`config.mk`:
```
export PLATFORM = ihp-sg13g2
export DESIGN_NAME = mul
export DESIGN_NICKNAME = d
export VERILOG_FILES = /design/src/rtl/mul.sv
export SDC_FILE = /design/constraint.sdc
export NUM_CORES = 1
export LEC_CHECK = 0
export BUFFER_PORTS_ARGS = -buffer_cell sg13g2_buf_4
export CAP_MARGIN = 20
export CORE_AREA = 24 24 110 113
export DETAILED_ROUTE_END_ITERATION = 10
export DIE_AREA = 0 0 134 137
export SYNTH_ARGS = -nofsm -noshare
export SYNTH_HDL_FRONTEND = slang
export SYNTH_SLANG_ARGS = --single-unit
```
`constraint.sdc`:
```
create_clock -name clk -period 1.5 [get_ports clk]
set_clock_uncertainty 0.15 [all_clocks]
set_input_delay 0.3 -clock clk [delete_from_list [all_inputs] [get_ports clk]]
set_output_delay 0.3 -clock clk [all_outputs]
set_load 0.01 [all_outputs]
```
`src/rtl/mul.sv`:
```
// Registered 4x4 unsigned shift-and-add multiplier (IDLE/RUN/DONE).
// Optional macro MUL_EARLY_EXIT_EN: finish as soon as the remaining multiplier bits are zero.
module mul (
    input  logic       clk,
    input  logic       rst,
    input  logic       ld,
    input  logic [3:0] a,
    input  logic [3:0] b,
    output logic [7:0] ra,
    output logic [7:0] rb,
    output logic [3:0] ry,
    output logic [2:0] cnt,
    output logic       done
);

    localparam int unsigned OP_W   = 4;
    localparam int unsigned PROD_W = 2 * OP_W;
    localparam int unsigned CNT_W  = 3;
    localparam logic [CNT_W-1:0] LAST_STEP = CNT_W'(OP_W - 1);

    typedef enum logic [1:0] {
        IDLE = 2'd0,
        RUN  = 2'd1,
        DONE = 2'd2
    } state_t;

    state_t            state_q, state_d;
    logic [PROD_W-1:0] ra_q, ra_d;
    logic [PROD_W-1:0] rb_q, rb_d;
    logic [OP_W-1:0]   ry_q, ry_d;
    logic [CNT_W-1:0]  cnt_q, cnt_d;
    logic              done_q, done_d;

    // Next-state: load wins in every state; RUN performs one shift-and-add step per edge.
    always_comb begin
        state_d = state_q;
        ra_d    = ra_q;
        rb_d    = rb_q;
        ry_d    = ry_q;
        cnt_d   = cnt_q;
        done_d  = done_q;

        if (ld) begin
            state_d = RUN;
            ra_d    = '0;
            rb_d    = {OP_W'(0), a};
            ry_d    = b;
            cnt_d   = '0;
            done_d  = 1'b0;
        end else begin
            case (state_q)
                RUN: begin
`ifdef MUL_EARLY_EXIT_EN
                    if (ry_q == '0) begin
                        state_d = DONE;
                        done_d  = 1'b1;
                    end else begin
`else
                    begin
`endif
                        if (ry_q[0]) begin
                            ra_d = ra_q + rb_q;
                        end
                        rb_d  = rb_q << 1;
                        ry_d  = ry_q >> 1;
                        cnt_d = cnt_q + CNT_W'(1);
                        if (cnt_q == LAST_STEP) begin
                            state_d = DONE;
                            done_d  = 1'b1;
                        end
                    end
                end
                default: begin
                end
            endcase
        end
    end

    always_ff @(posedge clk or negedge rst) begin
        if (!rst) begin
            state_q <= IDLE;
            ra_q    <= '0;
            rb_q    <= '0;
            ry_q    <= '0;
            cnt_q   <= '0;
            done_q  <= 1'b0;
        end else begin
            state_q <= state_d;
            ra_q    <= ra_d;
            rb_q    <= rb_d;
            ry_q    <= ry_d;
            cnt_q   <= cnt_d;
            done_q  <= done_d;
        end
    end

    assign ra   = ra_q;
    assign rb   = rb_q;
    assign ry   = ry_q;
    assign cnt  = cnt_q;
    assign done = done_q;

endmodule
```
`ihp-sg13g2_excerpts/config.mk`:
```
# Excerpt of ihp-sg13g2/config.mk
# The design's config.mk overrides what is set with ?=.
export DONT_USE_CELLS += \
sg13g2_lgcp_1 \
sg13g2_sighold \
sg13g2_slgcp_1 \
sg13g2_dfrbp_2
export MIN_ROUTING_LAYER    ?= Metal2
export MAX_ROUTING_LAYER    ?= Metal5
```
`ihp-sg13g2_excerpts/tech.lef`:
```
# Excerpt of ihp-sg13g2/lef/sg13g2_tech.lef
LAYER Metal2
  TYPE ROUTING ;
  DIRECTION VERTICAL ;
  PITCH 0.48 ;
  WIDTH 0.20 ;
END Metal2
LAYER Metal3
  TYPE ROUTING ;
  DIRECTION HORIZONTAL ;
  PITCH 0.42 ;
  WIDTH 0.20 ;
END Metal3
LAYER Metal4
  TYPE ROUTING ;
  DIRECTION VERTICAL ;
  PITCH 0.48 ;
  WIDTH 0.20 ;
END Metal4
LAYER Metal5
  TYPE ROUTING ;
  DIRECTION HORIZONTAL ;
  PITCH 0.42 ;
  WIDTH 0.20 ;
END Metal5
# Excerpt of ihp-sg13g2/lef/sg13g2_stdcell.lef
SITE CoreSite
  CLASS CORE ;
  SIZE 0.48 BY 3.78 ;
END CoreSite
```
`ihp-sg13g2_excerpts/setRC.tcl`:
```
# Excerpt of ihp-sg13g2/setRC.tcl
# Resistance in kohm and capacitance in pF, per um of wire. Final timing uses extracted values instead.
set_layer_rc -layer Metal2 -resistance 2.53519E-03 -capacitance 1.69121E-04
set_layer_rc -layer Metal3 -resistance 1.54329E-03 -capacitance 1.82832E-04
set_layer_rc -layer Metal4 -resistance 6.31424E-04 -capacitance 1.66454E-04
set_layer_rc -layer Metal5 -resistance 6.84051E-04 -capacitance 8.57431E-05
set_wire_rc -signal -resistance 2.07259E-03 -capacitance 1.73072E-04
set_wire_rc -clock -resistance 2.48603E-03 -capacitance 1.44812E-04
```
`ihp-sg13g2_excerpts/cells.lib`:
```
/* An excerpt, not the whole library; the values are those that the flow read. Cells: for some kinds
   of gate, the type with the most total area after synthesis of run 1. It also covers part of the
   worst setup path after layout of run 1. Some of that path's arcs have their delay table, in full.
   Of an arc's conditions, only those that set its delay on the path are kept. Further tables are
   examples, with their first few index points only. Other cells, attributes and tables are omitted.
   */
/* ihp-sg13g2/lib/sg13g2_stdcell_typ_1p20V_25C.lib */
library (sg13g2_stdcell_typ_1p20V_25C) {
  delay_model : table_lookup;
  capacitive_load_unit (1,pf);
  leakage_power_unit : "1pW";
  time_unit : "1ns";
  voltage_unit : "1V";
  input_threshold_pct_fall : 50;
  input_threshold_pct_rise : 50;
  nom_temperature : 25;
  nom_voltage : 1.2;
  output_threshold_pct_fall : 50;
  output_threshold_pct_rise : 50;
  slew_lower_threshold_pct_fall : 20;
  slew_lower_threshold_pct_rise : 20;
  slew_upper_threshold_pct_fall : 80;
  slew_upper_threshold_pct_rise : 80;
  operating_conditions (sg13g2_stdcell_typ_1p20V_25C) {
    process : 1;
    temperature : 25;
    voltage : 1.2;
  }
  lu_table_template (TIMING_DELAY_7x7ds1) {
    variable_1 : input_net_transition;
    variable_2 : total_output_net_capacitance;
  }
  power_lut_template (passive_POWER_7x1ds1) {
    variable_1 : input_transition_time;
  }
  cell (sg13g2_a22oi_1) {
    area : 10.8486;
    pin (Y) {
      direction : "output";
      function : "!((A1*A2)+(B1*B2))";
      timing () {
        related_pin : "B2";
        timing_sense : negative_unate;
        timing_type : combinational;
        when : "(A1 * !A2)";
        cell_rise (TIMING_DELAY_7x7ds1) {
          index_1 ("0.0186, 0.0966, 0.174, 0.3294, 0.6408, 1.263, 2.5074");
          index_2 ("0.001, 0.0234, 0.039, 0.0648, 0.108, 0.18, 0.3");
          values ( \
            "0.0488768, 0.181292, 0.271338, 0.41983, 0.66821, 1.08206, 1.77091", \
            "0.0767183, 0.216653, 0.307048, 0.455959, 0.704842, 1.11851, 1.80894", \
            "0.0944001, 0.250369, 0.341671, 0.49049, 0.739276, 1.15394, 1.84245", \
            "0.118289, 0.310258, 0.410019, 0.563008, 0.81227, 1.22599, 1.91567", \
            "0.150558, 0.4019, 0.523683, 0.69707, 0.958837, 1.37604, 2.06512", \
            "0.191179, 0.527392, 0.684325, 0.902302, 1.20882, 1.66016, 2.35871", \
            "0.240286, 0.68933, 0.902984, 1.18863, 1.58235, 2.12844, 2.91052" \
          );
        }
      }
    }
    pin (A1) {
      direction : "input";
      capacitance : 0.00310361;
    }
    pin (A2) {
      direction : "input";
      capacitance : 0.00309569;
    }
    pin (B1) {
      direction : "input";
      capacitance : 0.00303787;
    }
    pin (B2) {
      direction : "input";
      capacitance : 0.00301539;
    }
  }
  cell (sg13g2_dfrbpq_1) {
    area : 48.9888;
    cell_leakage_power : 510.516;
    pin (Q) {
      direction : "output";
      function : "IQ";
    }
    pin (CLK) {
      direction : "input";
      capacitance : 0.00276968;
      internal_power () {
        rise_power (passive_POWER_7x1ds1) {
          index_1 ("0.0186, 0.0966");
          values ( \
            "0.0110468, 0.0106605" \
          );
        }
      }
    }
    pin (D) {
      direction : "input";
      capacitance : 0.00141962;
    }
    pin (RESET_B) {
      direction : "input";
      capacitance : 0.00508666;
    }
    ff (IQ,IQN) {
      clear : "RESET_B'";
      clocked_on : "CLK";
      next_state : "D";
    }
  }
  cell (sg13g2_mux2_1) {
    area : 18.144;
    cell_leakage_power : 246.339;
    pin (X) {
      direction : "output";
      function : "(!S*A0)+(S*A1)";
      timing () {
        related_pin : "S";
        timing_sense : negative_unate;
        timing_type : combinational;
        when : "(A0 * !A1)";
        cell_rise (TIMING_DELAY_7x7ds1) {
          index_1 ("0.0186, 0.0966, 0.174, 0.3294, 0.6408, 1.263, 2.5074");
          index_2 ("0.001, 0.0234, 0.039, 0.0648, 0.108, 0.18, 0.3");
          values ( \
            "0.115562, 0.184804, 0.228487, 0.300162, 0.420002, 0.619189, 0.950864", \
            "0.148863, 0.218209, 0.261906, 0.333675, 0.453421, 0.652689, 0.984593", \
            "0.169573, 0.238893, 0.282511, 0.354227, 0.473924, 0.673092, 1.00505", \
            "0.198968, 0.268352, 0.312032, 0.383808, 0.503451, 0.702602, 1.03451", \
            "0.239616, 0.309238, 0.352924, 0.424786, 0.544443, 0.743686, 1.07545", \
            "0.291374, 0.361519, 0.405289, 0.477068, 0.596893, 0.796155, 1.12786", \
            "0.354329, 0.426147, 0.46997, 0.541779, 0.661602, 0.861093, 1.19323" \
          );
        }
      }
    }
    pin (A0) {
      direction : "input";
      capacitance : 0.00278055;
    }
    pin (A1) {
      direction : "input";
      capacitance : 0.00288461;
    }
    pin (S) {
      direction : "input";
      capacitance : 0.00505031;
    }
  }
  cell (sg13g2_nand2_1) {
    area : 7.2576;
    cell_leakage_power : 81.2456;
    pin (Y) {
      direction : "output";
      function : "!(A*B)";
    }
    pin (A) {
      direction : "input";
      capacitance : 0.00288593;
    }
    pin (B) {
      direction : "input";
      capacitance : 0.00297812;
    }
  }
}
```
# Cells and area after synthesis of run 1, for the excerpt's cell types
[synth_cells_by_type]
columns = ["cell", "n", "total_area_um2"]
rows = [
  ["dfrbpq_1", 25, 1224.7],
  ["nand2_1", 28, 203.2],
  ["mux2_1", 9, 163.3],
  ["a22oi_1", 2, 21.7],
  ["types not in the excerpt (21)", 93, 890.9],
  ["total", 157, 2503.8],
]

# Worst setup path after layout of run 1, arc by arc
# Loads are pin plus wire capacitance. Wire resistance can move a delay away from a plain table lookup.
[layout_path_start]
path_type = "register to register"
launch_clock_arrival_ns = 0.1927
[layout_arcs]
columns = ["cell", "arc", "edge_in_out", "wire_delay_in_ns", "input_slew_ns", "load_cap_pF", "arc_delay_ns", "out_arrival_ns"]
rows = [
  ["dfrbpq_1", "CLK -> Q", "rise -> fall", 0.0000, 0.0465, 0.0210, 0.2165, 0.4092],
  ["a21o_1", "A2 -> X", "fall -> fall", 0.0001, 0.0719, 0.0089, 0.1448, 0.5541],
  ["a221oi_1", "B1 -> Y", "fall -> rise", 0.0001, 0.0437, 0.0076, 0.1630, 0.7171],
  ["o21ai_1", "A2 -> Y", "rise -> fall", 0.0001, 0.1587, 0.0066, 0.1026, 0.8198],
  ["a22oi_1", "B2 -> Y", "fall -> rise", 0.0000, 0.0657, 0.0158, 0.1564, 0.9762],
  ["mux2_1", "S -> X", "rise -> fall", 0.0002, 0.1676, 0.0061, 0.2065, 1.1828],
  ["mux2_1", "S -> X", "fall -> rise", 0.0000, 0.0428, 0.0017, 0.1281, 1.3110],
]
[layout_path_end]
arrival_time_ns = 1.3110
t_required_ns = 1.4352
setup_slack_ns = 0.1242

==> impl_metrics.toml, run 1 <==
[status]
run_status = "complete, no violations"

[critical_path]
cp-end-kind = "flop"
crit_slowest_cell = "dfrbpq_1"
slowest_delay_ps = 220
critPathLaunchType = "flop"
required_ps = 1440
path_class = "flop to flop"
path_buf_inv = 0
path_cells = "a21o_1 > a221oi_1 > o21ai_1 > a22oi_1 > mux2_1 > mux2_1"
arrival_ps = 1310
crit_path_max_fanout = 5
crit_family = "compound AO/OA/AOI/OAI gates"
regToRegSetupSlack_ps = 120
critPathMostFrequentCell = "mux2_1"

[layout]
n_antenna_cell = 0
syn_to_final_growth_pct = 26.7
drive_gt1_frac = 0.194
nNetsFinal = 221
stdcell_area_sq_um = 3170

[synthesis]
synth_common_cells = "nand2_1, dfrbpq_1, nor2_1"
yosys_warnings = 1
synth_top_area_frac = 0.489
synth_comb_area_leader = "simple AND/OR/NAND/NOR gates"
yosys-top-cells-area = "dfrbpq_1, nand2_1, mux2_1"
postSynthCellCount = 157
synth_area_per_cell_sq_um = 15.9
ys_seq_elements = 25
synth.distinct_cells = 25
syn-num-nets = 168
netlist_area_sq_um = 2500
synth_xor_area_frac = 0.0522
yosysSeqAreaShare = 0.489
synth_compound_area_frac = 0.124
synth_mux_area_frac = 0.0732
ys.flop_type = "dfrbpq_1"
synth_most_common_cell = "nand2_1"
synth-simple-area-share = 0.240
synth.largest_area_cell = "dfrbpq_1"

[drt]
wl_metal2_mm = 2.58
wl_metal3_mm = 2.51
drtAntennaViolNets = 0
drt-vias-per-instance = 5.61
drtPass1Iterations = 4
via_count = 1183
wirelength_mm = 5.15
drtIter0Drc = 33
drc = 0
metal4_length_um = 55
wire_per_inst_um = 24.4

[global_routing]
grt-ovfl-total = 0
grtUsageTotal = 0.0397
antenna_found_initial = 0
grt_pass1_vias = 1264
grt_start_max_net_pins = 9
grt_pass1_wl_mm = 8.06

[die]
io-pin-count = 35
rows = 22
core_sq_um = 7150
die_h_um = 137
dieWidth_um = 134
taps = 0
die-area_sq_um = 18400
start_util = 0.350

[sta]
fmax_mhz = 727
hold_violations = 0
post-route-min-period_ps = 1380
rsz0062_at_grt = "no"
whs_ps = 111
final-setup-viol-count = 0
timing_worst_slew_pin_value_ps = 228
setup-tns-final_ps = 0
fanout_violations = 0
slew-limit-headroom = 0.909
period_share = 0.917
drv_slew = 0

[cts]
cts_hold_buf = 0
clk_latency_ps = 200
tritoncts = "built"
clockBufferDepth = 2
cts.sinks = 25
ctsResizeCount = 0
cts-root-buf = "buf_4"
numCtsBuffers = 5
clk_pin_slew_ps = 50
htree_levels = 2
post-cts-setup-buffers = 0

[placement]
io_buffers = 34
place_area_sq_um = 3080
hpwl_mm = 4.04
gp_congestion = 0.494

[power]
p_leak_uw = 0.265
power.density_nw_per_um2 = 646
ir_drop_mv = 5.68
power.total_uw = 2050

[run]
maxCapViolations = 0

[hold_path]
hold_class = "input port to flop"
-- logic make-up (layout without fill, tap and decap cells) --
group	Yosys count	count (layout)
AO/OA/AOI/OAI	31	31
flip-flops	25	25
buffers and inverters	8	62
XOR/XNOR	9	9
AND/OR/NAND/NOR	74	74
multiplexers	10	10
-- stage by stage --
stage               std cells  setup WS (ps)   util
global placement          203            139  0.432
detailed placement        203            135  0.432
CTS                       211            121  0.444
global route              211           35.5  0.444
floorplan                 157            111      -
finish                    211            124  0.444
-- area by class of cell --
| cell class | instances | area (sq um) |
|---|---|---|
| clock inverters | 3 | 16.3 |
| flip-flops and latches | 25 | 1220 |
| fillers | 448 | 3970 |
| repair buffers | 52 | 624 |
| inverters | 2 | 10.9 |
| multi-input cells | 124 | 1220 |
| clock buffers | 5 | 72.6 |
-- worst min-delay path, stage by stage --
cell     delay (ps)
buf_4            60
nand2_1          30
o21ai_1          40
-- final timing paths --
kind,startpoint,to,cells past startpoint
min in group asynchronous,rst,rb[3]$_DFFE_PN0P_,1
setup / recovery,ra[0]$_DFFE_PN0P_,ra[6]$_DFFE_PN0P_,6
setup reg to reg,ra[0]$_DFFE_PN0P_,ra[6]$_DFFE_PN0P_,6
hold reg to reg,done$_DFFE_PN0P_,done$_DFFE_PN0P_,2
max in group asynchronous,rst,ry[0]$_DFFE_PN0P_,2
hold / removal,b[1],ry[1]$_DFFE_PN0P_,3
-- layout by cell type (no fill, tap or decap) --
cell type  instances
a22oi_1            2
nor2b_2            1
nand3_1            2
buf_4             39
nor2_1            20
nand4_1            1
xnor2_1            5
a221oi_1           2
nor3_1             1
buf_1             18
dfrbpq_1          25
o21ai_1           11
a21oi_1           12
mux2_1             9
inv_1              5
nand2b_1           3
or4_1              1
nor4_1             1
and2_1            10
or2_1              3
nor2b_1            2
mux2_2             1
nand2_1           28
xor2_1             4
and3_1             1
a21o_1             4
-- routing by layer --
metal | GRT usage | up-vias | part of all wire
Metal5 | 0 | - | 0
Metal4 | 0 | 0 | 0.011
Metal1 | - | 655 | -
Metal2 | 0.0888 | 521 | 0.50
Metal3 | 0.0715 | 7 | 0.49
-- flip-flops by register name, indices dropped and copies added, names as in the netlist --
name	flops
cnt	3
done	1
ra	8
rb	8
ry	4
state_q	1
-- power breakdown --
part           internal, uW  total [uW]  switching (uW)
sequential             1070        1170            99.5
combinational           315         592             277
clock                   129         284             154
Note: power is estimated with default switching activity, not from simulation.
==> inputs of run 2 (changes only) <==
--- a/config.mk
+++ b/config.mk
@@ -7,9 +7,14 @@
 export LEC_CHECK = 0
 export BUFFER_PORTS_ARGS = -buffer_cell sg13g2_buf_4
 export CAP_MARGIN = 20
+export CELL_PAD_IN_SITES_DETAIL_PLACEMENT = 2
+export CELL_PAD_IN_SITES_GLOBAL_PLACEMENT = 2
 export CORE_AREA = 24 24 110 113
+export CTS_BUF_LIST = sg13g2_buf_4 sg13g2_buf_8
+export CTS_CLUSTER_DIAMETER = 80
 export DETAILED_ROUTE_END_ITERATION = 10
 export DIE_AREA = 0 0 134 137
+export PLACE_DENSITY_LB_ADDON = 0.1
 export SYNTH_ARGS = -nofsm -noshare
 export SYNTH_HDL_FRONTEND = slang
 export SYNTH_SLANG_ARGS = --single-unit
==> run 2 against run 1 <==
Effect of this change: wire length increased by 25%; core utilization rose by 1.1 points; critical path depth unchanged; highest routed layer unchanged; register-to-register slack lost 97 ps; non-clock buffer count is 10 higher; sequential share of layout area fell by 0.76 points; critical endpoint unchanged; combinational power rose by 11%; fmax decreased by 6.6%; global-route usage grew 0.91 points; first-iteration DRC count grew to 2.6 times the previous value; sequential cell count is the same.
==> impl_metrics.toml, run 2 (synthesized netlist as in run 1, its figures left out) <==
[layout]
drive_gt1_frac = 0.199
syn_to_final_growth_pct = 29.9
fillers = 480
fin_util = 0.455
final_cell_mix = "buf_4, nand2_1, buf_1"
nNetsFinal = 231
stdcell_area_sq_um = 3250
final_common_cell = "buf_4"
n_antenna_cell = 0

[status]
run_status = "complete, no violations"

[placement]
io_buffers = 34
gp_congestion = 0.490
hpwl_mm = 5.10
place_area_sq_um = 3110

[die]
die_h_um = 137
core_sq_um = 7150
dieWidth_um = 134
taps = 0
rows = 22
start_util = 0.350
io-pin-count = 35
die-area_sq_um = 18400

[sta]
slew-limit-headroom = 0.910
rsz0062_at_grt = "yes"
period_share = 0.982
timing_worst_slew_pin_value_ps = 227
drv_slew = 0
fanout_violations = 0
final-setup-viol-count = 0
hold_violations = 0
setup-tns-final_ps = 0
whs_ps = 116
post-route-min-period_ps = 1470
fmax_mhz = 679

[global_routing]
grt_pass1_vias = 1447
grt_start_max_net_pins = 9
grt_pass1_wl_mm = 9.98
grt-ovfl-total = 0
gr-usage-metal4 = 0
antenna_found_initial = 0
gr-max-usage-layer = "Metal2"
globalRoutemetal2Util = 0.127
grt_use_metal3 = 0.0734
grtUsageTotal = 0.0488

[power]
p_sw_uw = 585
p_seq_frac = 0.557
intPower_uw = 1530
p_leak_uw = 0.256
clockPowerShare = 0.134
swShare = 0.276
pwr-share-comb = 0.309
power.density_nw_per_um2 = 652
ir_drop_mv = 3.61

[cts]
clk_pin_slew_ps = 50
clockBufferDepth = 2
htree_levels = 2
clk_latency_ps = 200
numCtsBuffers = 5
tritoncts = "built"
cts.sinks = 25
cts-root-buf = "buf_4"

[critical_path]
regToRegSetupSlack_ps = 30
required_ps = 1440
rr_worst_depth = 6
cp-end-kind = "flop"
arrival_ps = 1410
path_cells = "a21o_1 > a221oi_1 > o21ai_1 > a22oi_1 > mux2_1 > mux2_1"
crit_slowest_cell = "a221oi_1"
critPathLaunch = "rb[0]$_DFFE_PN0P_"
r2r_end = "ra[6]$_DFFE_PN0P_"
critPathMostFrequentCell = "mux2_1"
slowest_delay_ps = 220
critPathLaunchType = "flop"
r2r-start = "rb[0]$_DFFE_PN0P_"
path_class = "flop to flop"
crit_path_max_fanout = 4

[drt]
drtPass1Iterations = 4
drtIter0Drc = 87
metal4_length_um = 56
via_count = 1307
drt-vias-per-instance = 5.91
wl_metal3_mm = 2.65
drc = 0
wire_per_inst_um = 29.1
drtAntennaViolNets = 0
wl_metal2_mm = 3.72
wirelength_mm = 6.42

[hold_path]
min_to = "ry[0]$_DFFE_PN0P_"
hold_depth = 3
worstHoldStart = "b[0]"
hold_class = "input port to flop"

[run]
maxCapViolations = 0
==> run 2: cell types whose count changed in the layout (fill, tap and decap cells not counted), sizes merged <==
cell and delta:
buf +10
==> run 2: area by class of cell <==
class / instances / area (sq um) / area share
clock buffers: 5 / 72.6 / 0.0223
clock inverters: 3 / 16.3 / 0.00502
inverters: 2 / 10.9 / 0.00335
multi-input cells: 124 / 1220 / 0.377
flip-flops and latches: 25 / 1230 / 0.378
repair buffers: 62 / 697 / 0.214
==> run 2: critical path: cells and delay by family (launching register included) <==
| kind | cells | cell delay, ps |
|---|---|---|
| flip-flops | 1 | 200 |
| multiplexers | 2 | 340 |
| AO/OA/AOI/OAI | 4 | 670 |
==> run 2: power by group through the flow <==
stage                     clock, uW  sequential [uW]  combinational [uW]
after floorplan                   0             1190                 311
after global placement            0             1180                 625
after detailed placement          0             1190                 646
after CTS                       291             1180                 651
after global routing            319             1200                 731
final                           284             1180                 655
==> run 2: metrics by stage <==
stage,power [uW],std cells,setup WS [ps]
after CTS,2120,214,22.9
after global placement,1810,206,111
after floorplan,1500,157,111
after global routing,2250,221,-61.1
final,2120,221,27.3
after detailed placement,1840,206,35.3
==> run 2: routing by layer <==
layer	part of all wire	up-vias
Metal5	0	-
Metal4	0.0087	0
Metal3	0.41	12
Metal2	0.58	619
Metal1	-	676
==> run 2: how the worst max path moves through the flow <==
| stage | cells past startpoint | to |
|---|---|---|
| global route | 6 | ra[6]$_DFFE_PN0P_ |
| floorplan | 6 | ra[6]$_DFFE_PN0P_ |
| CTS | 6 | ra[6]$_DFFE_PN0P_ |
| global placement | 6 | ra[6]$_DFFE_PN0P_ |
| detailed placement | 6 | ra[6]$_DFFE_PN0P_ |
| finish | 6 | ra[6]$_DFFE_PN0P_ |
==> run 2: timing repair <==
action,in CTS,in global routing
hold buffers,0,0
setup buffers,0,8
endpoints found under the setup margin,0,3
resized for setup,0,3
==> inputs of run 3 (changes only) <==
--- a/config.mk
+++ b/config.mk
@@ -9,11 +9,12 @@
 export CAP_MARGIN = 20
 export CELL_PAD_IN_SITES_DETAIL_PLACEMENT = 2
 export CELL_PAD_IN_SITES_GLOBAL_PLACEMENT = 2
-export CORE_AREA = 24 24 110 113
+export CORE_AREA = 18 18 104 107
 export CTS_BUF_LIST = sg13g2_buf_4 sg13g2_buf_8
 export CTS_CLUSTER_DIAMETER = 80
 export DETAILED_ROUTE_END_ITERATION = 10
-export DIE_AREA = 0 0 134 137
+export DIE_AREA = 0 0 122 125
+export GPL_TIMING_DRIVEN = 0
 export PLACE_DENSITY_LB_ADDON = 0.1
 export SYNTH_ARGS = -nofsm -noshare
 export SYNTH_HDL_FRONTEND = slang
==> run 3 against run 2 <==
Effect of this change: sequential share of layout area grew 0.21 points; die area decreased by 17%; sequential power is essentially flat; largest power group unchanged; fmax is 2.6% higher; first-iteration DRC count shrank 37%; via count shrank 4.6%; setup slack gained 37 ps; clock power increased by 2%; non-clock buffer count is 2 lower; critical path depth up 1.
==> impl_metrics.toml, run 3 (synthesized netlist as in run 1, its figures left out) <==
[status]
run_status = "complete, no violations"

[critical_path]
slowest_delay_ps = 210
critPathLaunchType = "flop"
crit_slowest_cell = "dfrbpq_2"
crit_family = "compound AO/OA/AOI/OAI gates"
r2r_end = "ra[6]$_DFFE_PN0P_"
path_cells = "a21o_1 > a221oi_1 > buf_2 > o21ai_1 > a22oi_1 > mux2_1 > mux2_1"
path_class = "flop to flop"
r2r-start = "rb[0]$_DFFE_PN0P_"
critPathMostFrequentCell = "mux2_1"
cp-end-kind = "flop"
crit_path_max_fanout = 5
rr_worst_depth = 7
arrival_ps = 1370
required_ps = 1440
path_buf_inv = 1
regToRegSetupSlack_ps = 60

[global_routing]
antenna_found_initial = 0
grt_pass1_wl_mm = 9.81
grtUsageTotal = 0.0592
grt-ovfl-total = 0
grt_start_max_net_pins = 9
grt_pass1_vias = 1352

[hold_path]
hold_depth = 3
worstHoldStart = "b[0]"
hold_class = "input port to flop"
min_to = "ry[0]$_DFFE_PN0P_"

[sta]
fmax_mhz = 696
setup-tns-final_ps = 0
slew-limit-headroom = 0.901
fanout_violations = 0
post-route-min-period_ps = 1440
final-setup-viol-count = 0
timing_worst_slew_pin_value_ps = 248
hold_violations = 0
drv_slew = 0
rsz0062_at_grt = "yes"
period_share = 0.957

[layout]
multi_input_area_sq_um = 1220
nNetsFinal = 229
drive_gt1_frac = 0.205
final_common_cell = "buf_4"
n_antenna_cell = 0
syn_to_final_growth_pct = 29.1
final_cell_mix = "buf_4, nand2_1, buf_1"
fillers = 496
regArea_sq_um = 1230
stdcell_area_sq_um = 3230

[placement]
io_buffers = 33
place_area_sq_um = 3060
hpwl_mm = 4.84
gp_congestion = 0.486

[drt]
drc = 0
drt-vias-per-instance = 5.69
wire_per_inst_um = 28.4
drtIter0Drc = 55
wirelength_mm = 6.22
drtPass1Iterations = 4
via_count = 1247
drtAntennaViolNets = 0

[die]
die_h_um = 125
die-area_sq_um = 15300
start_util = 0.337
core_sq_um = 7430
rows = 23
io-pin-count = 35
taps = 0
dieWidth_um = 122

[power]
ir_drop_mv = 4.76
p_leak_uw = 0.276
swShare = 0.272
intPower_uw = 1540
p_seq_frac = 0.561
pwr-share-comb = 0.301
p_sw_uw = 573
power.density_nw_per_um2 = 652
clockPowerShare = 0.137

[cts]
tritoncts = "built"
numCtsBuffers = 5
cts_hold_buf = 0
clk_latency_ps = 200
htree_levels = 2
cts.sinks = 25
clockBufferDepth = 2
cts-root-buf = "buf_4"
clk_pin_slew_ps = 50

[run]
maxCapViolations = 0
-- run 3: changes by cell type in the layout (fill, tap and decap cells not counted), sizes merged --
cell  delta
buf      -2
-- run 3: cell type report --
type | count | area share
plain buffers | 6 | 0.0135
clock buffers | 5 | 0.0224
clock inverters | 3 | 0.00505
inverters | 2 | 0.00337
multi-input cells | 124 | 0.379
flip-flops and latches | 25 | 0.380
repair buffers | 54 | 0.196
-- run 3: worst max path at each step --
stage	slack, ps	depth (start not counted)	from	to
5_1_grt	-30	7	rb[0]$_DFFE_PN0P_	ra[6]$_DFFE_PN0P_
3_3_place_gp	-90	6	rb[0]$_DFFE_PN0P_	ra[6]$_DFFE_PN0P_
3_5_place_dp	-150	6	rb[0]$_DFFE_PN0P_	ra[6]$_DFFE_PN0P_
6_report	60	7	rb[0]$_DFFE_PN0P_	ra[6]$_DFFE_PN0P_
4_1_cts	3	7	rb[0]$_DFFE_PN0P_	ra[6]$_DFFE_PN0P_
2_1_floorplan	110	6	ra[0]$_DFFE_PN0P_	ra[6]$_DFFE_PN0P_
-- run 3: metal layers --
| metal | wire (um) | track usage |
|---|---|---|
| Metal5 | 0 | 0 |
| Metal3 | 2590 | 0.0890 |
| Metal4 | 51 | 0 |
| Metal2 | 3590 | 0.154 |
-- run 3: repair_timing --
item                       CTS  global route
pin swaps                    3             4
setup endpoints to repair    2             4
resized for setup            2             2
setup buffers                4             6
-- run 3: worst register-to-register path: stages, from the launching register on --
cell and delay (ps):
dfrbpq_2 210, a21o_1 120, a221oi_1 120, buf_2 120, o21ai_1 80, a22oi_1 180
mux2_1 210, mux2_1 130
-- run 3: power by group through the flow --
stage	clock network, uW	registers [uW]	logic, uW
global route	338	1200	707
detailed placement	0	1200	616
finish	290	1180	635
CTS	304	1190	632
floorplan	0	1190	311
global placement	0	1190	577
-- run 3: through the flow --
| stage | cells | util | worst slack (ps) | total power, uW | hold WS, ps |
|---|---|---|---|---|---|
| 2_1_floorplan | 157 | - | 111 | 1500 | 156 |
| 6_report | 219 | 0.435 | 64.1 | 2110 | 118 |
| 3_3_place_gp | 190 | 0.402 | -86.9 | 1770 | 155 |
| 5_1_grt | 219 | 0.435 | -27.9 | 2240 | 98.8 |
| 4_1_cts | 213 | 0.429 | 3.13 | 2120 | 108 |
| 3_5_place_dp | 201 | 0.412 | -152 | 1810 | 174 |
